[src/rtl/encoder_pkg.sv]
// Shared constants for the encoder round sequencer: FSM encoding, step indices and default sizes.
package encoder_pkg;

    localparam int unsigned LINES_DEF    = 64;
    localparam int unsigned ROUNDS_DEF   = 24;
    localparam int unsigned STEP_TMO_DEF = 255;
    localparam int unsigned N_STEPS      = 5;
    localparam int unsigned STATE_W      = 3;
    localparam int unsigned STEP_W       = 3;

    localparam logic [STATE_W-1:0] S_IDLE  = 3'd0;
    localparam logic [STATE_W-1:0] S_LOAD  = 3'd1;
    localparam logic [STATE_W-1:0] S_STEP  = 3'd2;
    localparam logic [STATE_W-1:0] S_STORE = 3'd3;
    localparam logic [STATE_W-1:0] S_DONE  = 3'd4;
    localparam logic [STATE_W-1:0] S_ERR   = 3'd5;

    localparam logic [STEP_W-1:0] STEP_COLPAR  = 3'd0;
    localparam logic [STEP_W-1:0] STEP_ROTATE  = 3'd1;
    localparam logic [STEP_W-1:0] STEP_PERMUTE = 3'd2;
    localparam logic [STEP_W-1:0] STEP_REVAL   = 3'd3;
    localparam logic [STEP_W-1:0] STEP_ADDRC   = 3'd4;

    function automatic logic [N_STEPS-1:0] step_onehot(input logic [STEP_W-1:0] k);
        step_onehot = N_STEPS'(1) << k;
    endfunction

endpackage

[src/rtl/seq_counter.sv]
// Saturating up-counter with synchronous clear; 'last' flags the terminal count so passes never wrap.
module seq_counter #(
    parameter int unsigned WIDTH = 8,
    parameter int unsigned MAX   = 255
) (
    input  logic             clk,
    input  logic             rst,
    input  logic             en,
    input  logic             clr,
    output logic [WIDTH-1:0] value,
    output logic             last
);

    logic [WIDTH-1:0] value_q, value_d;

    assign last  = (value_q == WIDTH'(MAX));
    assign value = value_q;

    always_comb begin
        value_d = value_q;
        if (clr) begin
            value_d = '0;
        end else if (en && !last) begin
            value_d = value_q + WIDTH'(1);
        end
    end

    always_ff @(posedge clk) begin
        if (rst) begin
            value_q <= '0;
        end else begin
            value_q <= value_d;
        end
    end

endmodule

[src/rtl/encoder_round_sequencer.sv]
// Sequences load, ROUNDS x five permutation steps and write-back for the 5x5x64 encoder datapath.
module encoder_round_sequencer
    import encoder_pkg::*;
#(
    parameter int unsigned LINES    = LINES_DEF,
    parameter int unsigned ADDR_W   = $clog2(LINES),
    parameter int unsigned ROUNDS   = ROUNDS_DEF,
    parameter int unsigned RND_W    = $clog2(ROUNDS),
    parameter int unsigned STEP_TMO = STEP_TMO_DEF
) (
    input  logic               clk,
    input  logic               rst,
    input  logic               start,
    input  logic               abort,
    output logic               busy,
    output logic               done,
    output logic               err,
    output logic               rd_en,
    output logic [ADDR_W-1:0]  rd_addr,
    output logic               load_en,
    output logic [ADDR_W-1:0]  load_addr,
    output logic               wr_en,
    output logic [ADDR_W-1:0]  wr_addr,
    output logic [RND_W-1:0]   round_idx,
    output logic [N_STEPS-1:0] step_en,
    input  logic [N_STEPS-1:0] step_done
);

    localparam int unsigned TMO_W = $clog2(STEP_TMO);

    logic [STATE_W-1:0] state_q, state_d;
    logic [STEP_W-1:0]  step_q, step_d;
    logic               busy_q, busy_d, done_q, done_d, err_q, err_d;
    logic               rd_en_q, rd_en_d, load_en_q, load_en_d, wr_en_q, wr_en_d;
    logic [ADDR_W-1:0]  load_addr_q, load_addr_d;
    logic [N_STEPS-1:0] step_en_q, step_en_d;

    logic               line_en, line_clr, line_last;
    logic [ADDR_W-1:0]  line_value;
    logic               rnd_en, rnd_clr, rnd_last;
    logic [RND_W-1:0]   rnd_value;
    logic               tmo_en, tmo_clr, tmo_last;
    logic [TMO_W-1:0]   tmo_value_unused;
    logic               cur_done;

    assign cur_done = step_done[step_q];

    seq_counter #(.WIDTH(ADDR_W), .MAX(LINES - 1)) u_line_cnt (
        .clk(clk), .rst(rst), .en(line_en), .clr(line_clr), .value(line_value), .last(line_last)
    );

    seq_counter #(.WIDTH(RND_W), .MAX(ROUNDS - 1)) u_round_cnt (
        .clk(clk), .rst(rst), .en(rnd_en), .clr(rnd_clr), .value(rnd_value), .last(rnd_last)
    );

    seq_counter #(.WIDTH(TMO_W), .MAX(STEP_TMO - 1)) u_tmo_cnt (
        .clk(clk), .rst(rst), .en(tmo_en), .clr(tmo_clr), .value(tmo_value_unused), .last(tmo_last)
    );

    // Next state, counter control and next values of the registered outputs
    always_comb begin
        state_d  = state_q;
        step_d   = step_q;
        line_en  = 1'b0;
        line_clr = 1'b1;
        rnd_en   = 1'b0;
        rnd_clr  = (state_q != S_STEP);
        tmo_en   = 1'b0;
        tmo_clr  = 1'b1;

        case (state_q)
            S_IDLE: begin
                if (start && !abort) state_d = S_LOAD;
            end
            S_LOAD: begin
                // rd_en already low means this is the one-cycle read-latency drain
                line_en  = rd_en_q;
                line_clr = !rd_en_q;
                if (!rd_en_q) begin
                    state_d = S_STEP;
                    step_d  = STEP_COLPAR;
                end
            end
            S_STEP: begin
                if (cur_done) begin
                    if (step_q == STEP_ADDRC) begin
                        step_d = STEP_COLPAR;
                        if (rnd_last) state_d = S_STORE;
                        else          rnd_en  = 1'b1;
                    end else begin
                        step_d = step_q + STEP_W'(1);
                    end
                end else begin
                    tmo_en  = 1'b1;
                    tmo_clr = 1'b0;
                    if (tmo_last) state_d = S_ERR;
                end
            end
            S_STORE: begin
                line_en  = 1'b1;
                line_clr = 1'b0;
                if (line_last) state_d = S_DONE;
            end
            S_DONE: begin
                state_d = S_IDLE;
            end
            S_ERR: begin
                if (start) state_d = S_LOAD;
            end
            default: begin
                state_d = S_IDLE;
            end
        endcase

        if (abort) begin
            state_d  = S_IDLE;
            line_en  = 1'b0;
            line_clr = 1'b1;
            rnd_en   = 1'b0;
            rnd_clr  = 1'b1;
            tmo_en   = 1'b0;
            tmo_clr  = 1'b1;
        end

        busy_d      = (state_d == S_LOAD) || (state_d == S_STEP) || (state_d == S_STORE);
        done_d      = (state_d == S_DONE);
        err_d       = (state_d == S_ERR);
        rd_en_d     = (state_d == S_LOAD) && !((state_q == S_LOAD) && line_last);
        load_en_d   = rd_en_q && (state_d == S_LOAD);
        load_addr_d = rd_en_q ? line_value : load_addr_q;
        wr_en_d     = (state_d == S_STORE);
        step_en_d   = (state_d == S_STEP) ? step_onehot(step_d) : '0;
    end

    always_ff @(posedge clk) begin
        if (rst) begin
            state_q     <= S_IDLE;
            step_q      <= STEP_COLPAR;
            busy_q      <= 1'b0;
            done_q      <= 1'b0;
            err_q       <= 1'b0;
            rd_en_q     <= 1'b0;
            load_en_q   <= 1'b0;
            load_addr_q <= '0;
            wr_en_q     <= 1'b0;
            step_en_q   <= '0;
        end else begin
            state_q     <= state_d;
            step_q      <= step_d;
            busy_q      <= busy_d;
            done_q      <= done_d;
            err_q       <= err_d;
            rd_en_q     <= rd_en_d;
            load_en_q   <= load_en_d;
            load_addr_q <= load_addr_d;
            wr_en_q     <= wr_en_d;
            step_en_q   <= step_en_d;
        end
    end

    // Read and write addresses share the line counter; only the matching strobe qualifies each
    assign busy      = busy_q;
    assign done      = done_q;
    assign err       = err_q;
    assign rd_en     = rd_en_q;
    assign rd_addr   = line_value;
    assign load_en   = load_en_q;
    assign load_addr = load_addr_q;
    assign wr_en     = wr_en_q;
    assign wr_addr   = line_value;
    assign round_idx = rnd_value;
    assign step_en   = step_en_q;

endmodule
[config.mk]
export PLATFORM = ihp-sg13g2
export DESIGN_NAME = encoder_round_sequencer
export DESIGN_NICKNAME = d
export VERILOG_FILES = /design/src/rtl/encoder_pkg.sv /design/src/rtl/seq_counter.sv /design/src/rtl/encoder_round_sequencer.sv
export SDC_FILE = /design/constraint.sdc
export NUM_CORES = 1
export LEC_CHECK = 0
export BUFFER_PORTS_ARGS = -buffer_cell sg13g2_buf_1
export CAP_MARGIN = 30
export CORE_MARGIN = 24
export CORE_UTILIZATION = 39
export DETAILED_ROUTE_END_ITERATION = 16
export GPL_ROUTABILITY_DRIVEN = 0
export MAX_ROUTING_LAYER = Metal4
export SETUP_SLACK_MARGIN = 0.1
export SKIP_LAST_GASP = 1
export SLEW_MARGIN = 0
export SYNTH_ARGS = -nofsm -noshare
export SYNTH_HDL_FRONTEND = slang
export SYNTH_HIERARCHICAL = 1
export SYNTH_SLANG_ARGS = --single-unit
[constraint.sdc]
create_clock -name clk -period 1.8 [get_ports clk]
set_clock_uncertainty 0.15 [all_clocks]
set_input_delay 0.09 -clock clk [delete_from_list [all_inputs] [get_ports clk]]
set_output_delay 0.09 -clock clk [all_outputs]
set_load 0.05 [all_outputs]
# [Word level (Yosys, flattened, before mapping)]
# Index checks and enable logic that the tools add are counted.
[totals] in_bits=9 out_inout_bits=34 elab_cells=86 reg_bits=42
[classes] shifts=1 n_eq_ne=14 n_addsub=4 magnitude_cmp=1 bitwise=1 n_reduce_logical=20 mux=32
[op_table] cell="3-bit two-way mux" count=12
[op_table] cell="1-bit two-way mux" count=15
[op_table] cell="3-bit case mux with 5 select lines" count=1
[op_table] cell="3-bit by 2-bit == test with 1-bit output (second input constant)" count=4
[op_table] cell="3-bit == test (second input constant)" count=4
[op_table] cell="8-bit by 1-bit adder with 8-bit output (second input constant)" count=1
[op_table] cell="8-bit == test (second input constant)" count=1
[op_table] cell="2-bit OR reduction" count=4
[op_table] cell="1-bit logical AND" count=7
[op_table] cell="6-bit by 1-bit adder with 6-bit output (second input constant)" count=1
[op_table] cell="3-bit by 1-bit == test with 1-bit output (second input constant)" count=2
[op_table] cell="6-bit == test (second input constant)" count=1
[op_table] cell="1-bit logical NOT" count=6
[op_table] cell="3-bit case mux with 2 select lines" count=1
[op_table] cell="5-bit by 1-bit adder with 5-bit output (second input constant)" count=1
[op_table] cell="5-bit == test (second input constant)" count=1
[op_table] cell="1-bit by 3-bit left shift with 5-bit output (first input constant)" count=1
[op_table] cell="3-bit by 4-bit less-than comparator with 1-bit output (second input constant)" count=1
[op_table] cell="1-bit case mux with 2 select lines" count=2
[op_table] cell="3-bit by 1-bit adder with 3-bit output (second input constant)" count=1
[op_table] cell="1-bit binary-select mux with 3-bit select" count=1
[op_table] cell="3-bit logical NOT" count=1
[op_table] cell="3-bit by 2-bit inequality test with 1-bit output (second input constant)" count=1
[op_table] cell="1-bit logical OR" count=2
[op_table] cell="1-bit NOT" count=1

# [Longest topological paths before layout]
# Gate-level depths: netlist (run 1).
[depth] depth_word=9 depth_mapped=9 depth_no_buf=8

# [Cells and area by module]
# The synthesis (run 1) kept the hierarchy.
[modules_own_cells] module="encoder_round_sequencer" cells_per_inst=144 area_per_inst_um2=2222.5 seq_area_each_um2=1126.7 n_inst=1
[modules_own_cells] module="seq_counter (u_tmo_cnt)" cells_per_inst=46 area_per_inst_um2=780.2 seq_area_each_um2=391.9 n_inst=1
[modules_own_cells] module="seq_counter (u_line_cnt)" cells_per_inst=33 area_per_inst_um2=551.6 seq_area_each_um2=293.9 n_inst=1
[modules_own_cells] module="seq_counter (u_round_cnt)" cells_per_inst=30 area_per_inst_um2=468.1 seq_area_each_um2=244.9 n_inst=1

# [Worst setup path before layout (run 1)]
# No wires, ideal clock.
[synth_path] path_kind="reg2reg" from="register u_line_cnt.value_q[3], in the netlist u_line_cnt/value[3]" to="register step_en_q[1], in the netlist step_en[1]" path_stages_with_launch=9 setup_time_ps=140 synth_period_minus_slack_ps=1725 n_path_buf=0 slack_ps=75 arrival_ps=1435 required_ps=1510 cell_sequence="dfrbpq_1 nand3_1 or2_1 inv_1 nand3b_1 o21ai_1 a221oi_1 nand3_1 nor4_1"
[synth_between] elab_chain_cells=7
[synth_lines] item="start, declared" line_no="seq_counter.sv:14" text="logic [WIDTH-1:0] value_q, value_d;"
[synth_lines] item="start signal, assigned" line_no="seq_counter.sv:32" text="value_q <= value_d;"
[synth_lines] item="6-bit == test" line_no="seq_counter.sv:16" text="assign last = (value_q == WIDTH'(MAX));"
[synth_lines] item="via line_last" line_no="encoder_round_sequencer.sv:38" text="logic line_en, line_clr, line_last;"
[synth_lines] item="3-bit two-way mux" line_no="encoder_round_sequencer.sv:102" text="if (line_last) state_d = S_DONE;"
[synth_lines] item="3-bit case mux with 5 select lines" line_no="encoder_round_sequencer.sv:71" text="case (state_q)"
[synth_lines] item="3-bit two-way mux" line_no="encoder_round_sequencer.sv:115" text="if (abort) begin"
[synth_lines] item="3-bit by 2-bit == test with 1-bit output" line_no="encoder_round_sequencer.sv:132" text="step_en_d = (state_d == S_STEP) ? step_onehot(step_d) : '0;"
[synth_lines] item="1-bit NOT (no line)"
[synth_lines] item="2-bit OR reduction (no line)"
[synth_lines] item="end signal, assigned" line_no="encoder_round_sequencer.sv:157" text="step_en_q <= step_en_d;"
[synth_lines] item="end, declared" line_no="encoder_round_sequencer.sv:36" text="logic [N_STEPS-1:0] step_en_q, step_en_d;"
# The timed path passes the listed nets, and every way through them passes these cells.
# A chain may end at the register's enable or synchronous reset.

# [Worst setup path after layout (run 1)]
[layout_path] from="register step_q[0]" to="register u_tmo_cnt.value_q[6], in the netlist u_tmo_cnt/value[6]"
[layout_between] elab_chain_cells=6 elab_cells_between_ends=10 classes_between="8 x mux; 2 x reduce/logical"
[layout_lines] item="start, declared" line_no="encoder_round_sequencer.sv:32" text="logic [STEP_W-1:0] step_q, step_d;"
[layout_lines] item="start signal, assigned" line_no="encoder_round_sequencer.sv:149" text="step_q <= step_d;"
[layout_lines] item="1-bit binary-select mux with 3-bit select" line_no="encoder_round_sequencer.sv:46" text="assign cur_done = step_done[step_q];"
[layout_lines] item="1-bit two-way mux (implied by the code)" line_no="encoder_round_sequencer.sv:46"
[layout_lines] item="1-bit two-way mux" line_no="encoder_round_sequencer.sv:85" text="if (cur_done) begin"
[layout_lines] item="1-bit two-way mux" line_no="encoder_round_sequencer.sv:71"
[layout_lines] item="1-bit two-way mux" line_no="encoder_round_sequencer.sv:115"
[layout_lines] item="via tmo_clr" line_no="encoder_round_sequencer.sv:42" text="logic tmo_en, tmo_clr, tmo_last;"
[layout_lines] item="2-bit OR reduction (no line)"
[layout_lines] item="end signal, assigned" line_no="seq_counter.sv:32"
[layout_lines] item="end, declared" line_no="seq_counter.sv:14"
# The timed path passes the listed nets, and every way through them passes these cells. The select of a mux whose other input is x is not followed.

==> key figures, run 1 <==
STA
  – Hold Fails Final Rpt: 0
  – Least-Margin Pin Slew: 231.5 ps
  – Slew Limit Fails: 0
  – RSZ-0062 raised after global routing: false
  – FMAX: 630.4 MHz
  – Rel. slew slack: 0.9077
  – Setup Viol. Count Final: 0
  – Setup TNS: 0 ps
  – Hold_ws: 23.23 ps
  – Period utilisation layout: 0.8812
  – Max-fanout violation count: 0
  – Final setup margin: 213.8 ps
  – Tmin final: 1586 ps

Final layout
  – Area Overhead vs Synth: 20.57%
  – Area of the multi-input gates: 1780 um2
  – Final instance area: 4850 um2
  – Nets: 360
  – Final core utilization: 0.4872
  – Register area: 2067 um2
  – Antenna Cells: 0
  – Fillers: 644
  – Ratio of cells with drive above 1 in the final layout: 0.08146

Yosys
  – Synth top area share: 0.5115
  – Count of cell types in the netlist: 33
  – Cell area after synthesis: 4023 um2
  – Register area share after synthesis: 0.5115
  – Top-count cell post-synth: dfrbpq_1
  – Yosys top cell by area: dfrbpq_1
  – Synth area leaders: dfrbpq_1 51%, a21oi_1 5.4%, nand2_1 3.8%
  – Syn_area_per_cell: 15.90 um2
  – Synth cell count leaders: 42 x dfrbpq_1, 24 x a21oi_1, 21 x nand2_1
  – Synth Flop Type: dfrbpq_1
  – Synthesized flop and latch total: 42
  – Yosys warns: 6
  – Mapped Cells: 253

Global routing
  – Total GRT Usage: 0.06119
  – First-pass GRT wire length: 11.02 mm
  – Vias in the first global route: 1,903
  – Pin count of the biggest net entering global routing: 9
  – Antenna violations before repair: 0
  – Total grt overflow: 0

Drt
  – Post-Route WL: 7.050 mm
  – WL Metal2: 3.808 mm
  – WL per Instance: 19.80 um
  – Via count: 1,951
  – Post-route DRC: 0
  – First-pass DRT Iterations: 4
  – Metal3 routed WL: 3.181 mm
  – Metal4 routed WL: 60 um
  – DRT iter0 DRCs: 71
  – Routed Antenna Nets: 0
  – Vias/cell: 5.480

Placement
  – DP Worst Slack: 192.7 ps
  – Cell Area, Placed: 4594 um2
  – Port bufs: 42
  – Final HPWL DP: 5.580 mm

Clock tree
  – Worst-path clk slew: 40 ps
  – Clock latency on the worst-skew pair: 230 ps
  – TritonCTS buffer count: 9
  – TritonCTS clock tree: built
  – CTS Sinks: 42
  – CTS Root Cell: buf_4
  – Post-CTS Hold Buffers: 0
  – Max H-tree Level: 3
  – CTS max path bufs: 2

Power and ir drop
  – PD cells: 359.7 nW/um2
  – Peak supply drop: 2138 uV
  – Leak: 322.3 nW

Setup path
  – Worst path bufs/invs: 1
  – CP dominant cell by count: mux2_1
  – CP startpoint kind: flop
  – Worst path max stage delay: 260 ps
  – CP endpoint kind: flop
  – WS Path Type: flop to flop
  – Cells along the critical path: mux2_1 -> a22oi_1 -> nand3_1 -> inv_2 -> nand2_2 -> nor3_1 -> mux2_1
  – CP required: 1760 ps
  – CP delay by family, top: simple AND/OR/NAND/NOR gates
  – Critical-path top delay cell: dfrbpq_1
  – Crit path DAT: 1550 ps
  – CP Max Fanout: 7

Die
  – Initial core utilization: 0.4041
  – Site Rows: 26
  – Die ar.: 22,370 um2
  – # IOs: 43
  – DIE WIDTH: 149.6 um
  – Tap Cells: 0
  – Die height: 149.6 um
  – Area of the core: 9954 um2

Status
  – Outcome: finished clean

Run
  – Max cap viols: 0

Min path
  – Worst hold path type: input pin to flop
-- routing by layer --
metal	vias to the layer above	GRT usage	part of all wire
Metal1	1063	-	-
Metal4	0	0	0.0085
Metal2	868	0.1081	0.54
Metal5	-	-	0
Metal3	20	0.07216	0.45
-- sequential cells by signal, summed over array words and instances (netlist names) --
name and cells:
state_q 3, u_round_cnt/value 5, step_en 5, load_en 1
u_line_cnt/value 6, done 1, rd_en 1, err 1
load_addr 6, step_q 3, u_tmo_cnt/value 8, wr_en 1
busy 1
-- area by class of cell --
class,instances,area share
clock inverter,6,0.006734
tie,42,0.06285
clock buffer,10,0.02843
timing repair buffer,61,0.09241
sequential,42,0.4261
multi-input combinational,181,0.3670
inverter,14,0.01646
-- layout by cell type (no fill, tap or decap) --
master / synthesis / routed
xor2_1: 3 / 3
inv_1: 14 / 18
dfrbpq_1: 42 / 37
nor4_1: 5 / 4
a221oi_1: 3 / 3
nand2b_2: 1 / 1
or3_1: 5 / 5
nand3b_1: 4 / 4
nor2_1: 19 / 19
a21oi_1: 24 / 24
or2_1: 5 / 5
and4_2: 1 / 1
nand2_1: 21 / 20
nand2b_1: 8 / 8
nand3_1: 12 / 12
and4_1: 2 / 2
nor2_2: 1 / 1
and2_2: 1 / 1
a21o_1: 1 / 1
nor2b_2: 1 / 1
and3_1: 2 / 2
buf_1: 11 / 59
inv_2: 0 / 2
buf_4: 1 / 9
nor2b_1: 7 / 7
nor4_2: 2 / 3
buf_2: 0 / 3
dfrbpq_2: 0 / 5
tiehi: 4 / 42
nor3_1: 12 / 12
a22oi_1: 3 / 3
o21ai_1: 12 / 12
nand2_2: 1 / 2
and2_1: 15 / 15
mux2_1: 4 / 4
nand4_1: 6 / 6
-- repair_timing --
item                                    CTS  global route
gates resized for setup                   0             8
setup buffers                             0             8
endpoints found under the setup margin    0            10
-- stage by stage --
step | total power, mW | std cells
after floorplan | 1.324 | 291
after global placement | 1.341 | 332
after detailed placement | 1.342 | 332
after CTS | 1.756 | 348
after global routing | 1.801 | 356
final | 1.744 | 356
-- cell families (layout without fill, tap and decap cells) --
| logic type | after synthesis | in the layout | share of synthesized area |
|---|---|---|---|
| buffers and inverters | 26 | 91 | 0.04240 |
| multiplexers | 4 | 4 | 0.01804 |
| AO/OA/AOI/OAI | 43 | 43 | 0.1033 |
| other | 4 | 42 | 0.007217 |
| flip-flops | 42 | 42 | 0.5115 |
| XOR/XNOR | 3 | 3 | 0.01083 |
| AND/OR/NAND/NOR | 131 | 131 | 0.3067 |
-- final timing paths --
check                             startpoint            endpoint  slack, ps  cells past startpoint
worst min-delay path                   start                done         20                      4
worst max-delay path               step_q[0]  u_tmo_cnt/value[6]        210                      7
worst max register to register     step_q[0]  u_tmo_cnt/value[6]        210                      7
worst min register to register  load_addr[2]        load_addr[2]        160                      2
-- power by group --
group          internal [mW]  switching [mW]  total (mW)
logic                 0.0199          0.0433      0.0632
registers               1.26         0.00227        1.27
clock network          0.200           0.214       0.414
-- worst reg2reg max path, stage delays in order, from the launching register on --
cell and delay [ps]:
dfrbpq_1 260, mux2_1 220, a22oi_1 130, nand3_1 190, inv_2 100, nand2_2 110, nor3_1 130, mux2_1 180
Note: power is estimated with default switching activity, not from simulation.
==> run 2, diff against run 1 <==
Settings changed: BUFFER_PORTS_ARGS -buffer_cell sg13g2_buf_1 to -buffer_cell sg13g2_buf_4.
==> key figures, run 2 (synthesis gave the netlist of run 1 again) <==
Status
  – Outcome: finished clean

Clock tree
  – TritonCTS buffer count: 9
  – Clock latency on the worst-skew pair: 230 ps
  – CTS Root Cell: buf_4
  – Max H-tree Level: 3
  – CTS Sinks: 42
  – TritonCTS clock tree: built
  – CTS max path bufs: 2
  – Worst-path clk slew: 40 ps

Drt
  – First-pass DRT Iterations: 6
  – DRT iter0 DRCs: 132
  – Post-route DRC: 0
  – Post-Route WL: 7.153 mm
  – WL per Instance: 20.04 um
  – Via count: 1,926
  – WL Metal2: 3.804 mm
  – Metal4 routed WL: 114 um
  – Metal3 routed WL: 3.234 mm
  – Routed Antenna Nets: 0
  – Vias/cell: 5.395

Setup path
  – CP endpoint kind: flop
  – Crit path DAT: 1530 ps
  – CP startpoint kind: flop
  – CP Max Fanout: 7
  – CP required: 1760 ps
  – WS Path Type: flop to flop

STA
  – Setup Viol. Count Final: 0
  – Period utilisation layout: 0.8733
  – Least-Margin Pin Slew: 209.6 ps
  – Max-fanout violation count: 0
  – Setup TNS: 0 ps
  – RSZ-0062 raised after global routing: true
  – Hold_ws: 21.36 ps
  – FMAX: 636.1 MHz
  – Final setup margin: 228.0 ps
  – Hold Fails Final Rpt: 0
  – Rel. slew slack: 0.9164
  – Tmin final: 1572 ps
  – Slew Limit Fails: 0

Global routing
  – First-pass GRT wire length: 11.23 mm
  – Total grt overflow: 0
  – Pin count of the biggest net entering global routing: 9
  – Vias in the first global route: 1,944
  – Total GRT Usage: 0.06244
  – Antenna violations before repair: 0

Die
  – Area of the core: 9954 um2
  – Site Rows: 26
  – Tap Cells: 0
  – Initial core utilization: 0.4041
  – # IOs: 43
  – Die ar.: 22,370 um2
  – DIE WIDTH: 149.6 um
  – Die height: 149.6 um

Final layout
  – Largest register FFs: 8
  – Non-Filler Instances: 357
  – Fillers: 592
  – Most frequent cells in the layout: 52 x buf_4, 42 x tiehi, 37 x dfrbpq_1
  – Commonest non-fill, non-tap cell in the layout: buf_4
  – Area of the multi-input gates: 1787 um2
  – Area Overhead vs Synth: 29.32%
  – Antenna Cells: 0
  – Register area: 2067 um2
  – Ratio of cells with drive above 1 in the final layout: 0.1989
  – Nets: 361

Power and ir drop
  – Clock power frac: 0.235
  – Tot Pwr: 1.753 mW
  – Leak: 317.8 nW
  – Net Sw Frac: 0.1471
  – Sw power: 0.2578 mW
  – PD cells: 337.0 nW/um2
  – Peak supply drop: 6317 uV
  – Pint: 1.495 mW
  – Sequential share of power: 0.723
  – Comb power frac: 0.042

Placement
  – Port bufs: 42
  – DP Worst Slack: 190.6 ps
  – Placed cell count: 333
  – Final HPWL DP: 5.606 mm

Run
  – Max cap viols: 0

Min path
  – Worst hold path type: input pin to flop
run 2: timing repair:
| item | 4_1_cts | 5_1_grt |
|---|---|---|
| endpoints found under the setup margin | 0 | 10 |
| setup buffers | 0 | 5 |
| hold endpoints to repair | 9 | 0 |
| hold buffers | 3 | 0 |
| gates resized for setup | 0 | 7 |
run 2: metal layers:
metal / vias to the layer above / global-route usage / part of all wire
Metal2: 826 / 0.1098 / 0.53
Metal5: - / - / 0
Metal3: 37 / 0.07407 / 0.45
Metal1: 1063 / - / -
Metal4: 0 / 0 / 0.016
run 2: path summary, 6_finish.rpt:
kind | from | slack, ps | cells past startpoint | to
hold / removal | start | 20 | 4 | done
setup reg to reg | step_q[0] | 230 | 7 | u_tmo_cnt/value[6]
hold reg to reg | load_addr[2] | 160 | 2 | load_addr[2]
setup / recovery | step_q[0] | 230 | 7 | u_tmo_cnt/value[6]
run 2: cell type report:
class,count,share of cell area
flip-flops and latches,42,0.3973
multi-input cells,181,0.3436
repair buffers,62,0.1528
tie cells,42,0.05860
clock buffers,10,0.02651
inverters,14,0.01500
clock inverters,6,0.006278
run 2: critical path, cell delays in order (launching register included):
cell and delay [ps]:
dfrbpq_1 260, mux2_1 220, a22oi_1 130, nand3_1 180, inv_2 100, nand2_2 110, nor3_1 130, mux2_1 180
run 2: stage by stage:
step | cell area (um2) | util
after floorplan | 4304 | -
final | 5202 | 0.5226
after CTS | 5126 | 0.5149
after global placement | 4906 | 0.4929
after global routing | 5202 | 0.5226
after detailed placement | 4906 | 0.4929
run 2: power by group through the flow:
| stage | registers [mW] | logic [mW] | clock network [mW] |
|---|---|---|---|
| after floorplan | 1.29 | 0.0359 | 0 |
| after global placement | 1.28 | 0.0665 | 0 |
| after detailed placement | 1.28 | 0.0662 | 0 |
| after CTS | 1.27 | 0.0706 | 0.435 |
| after global routing | 1.26 | 0.0831 | 0.482 |
| final | 1.27 | 0.0745 | 0.412 |
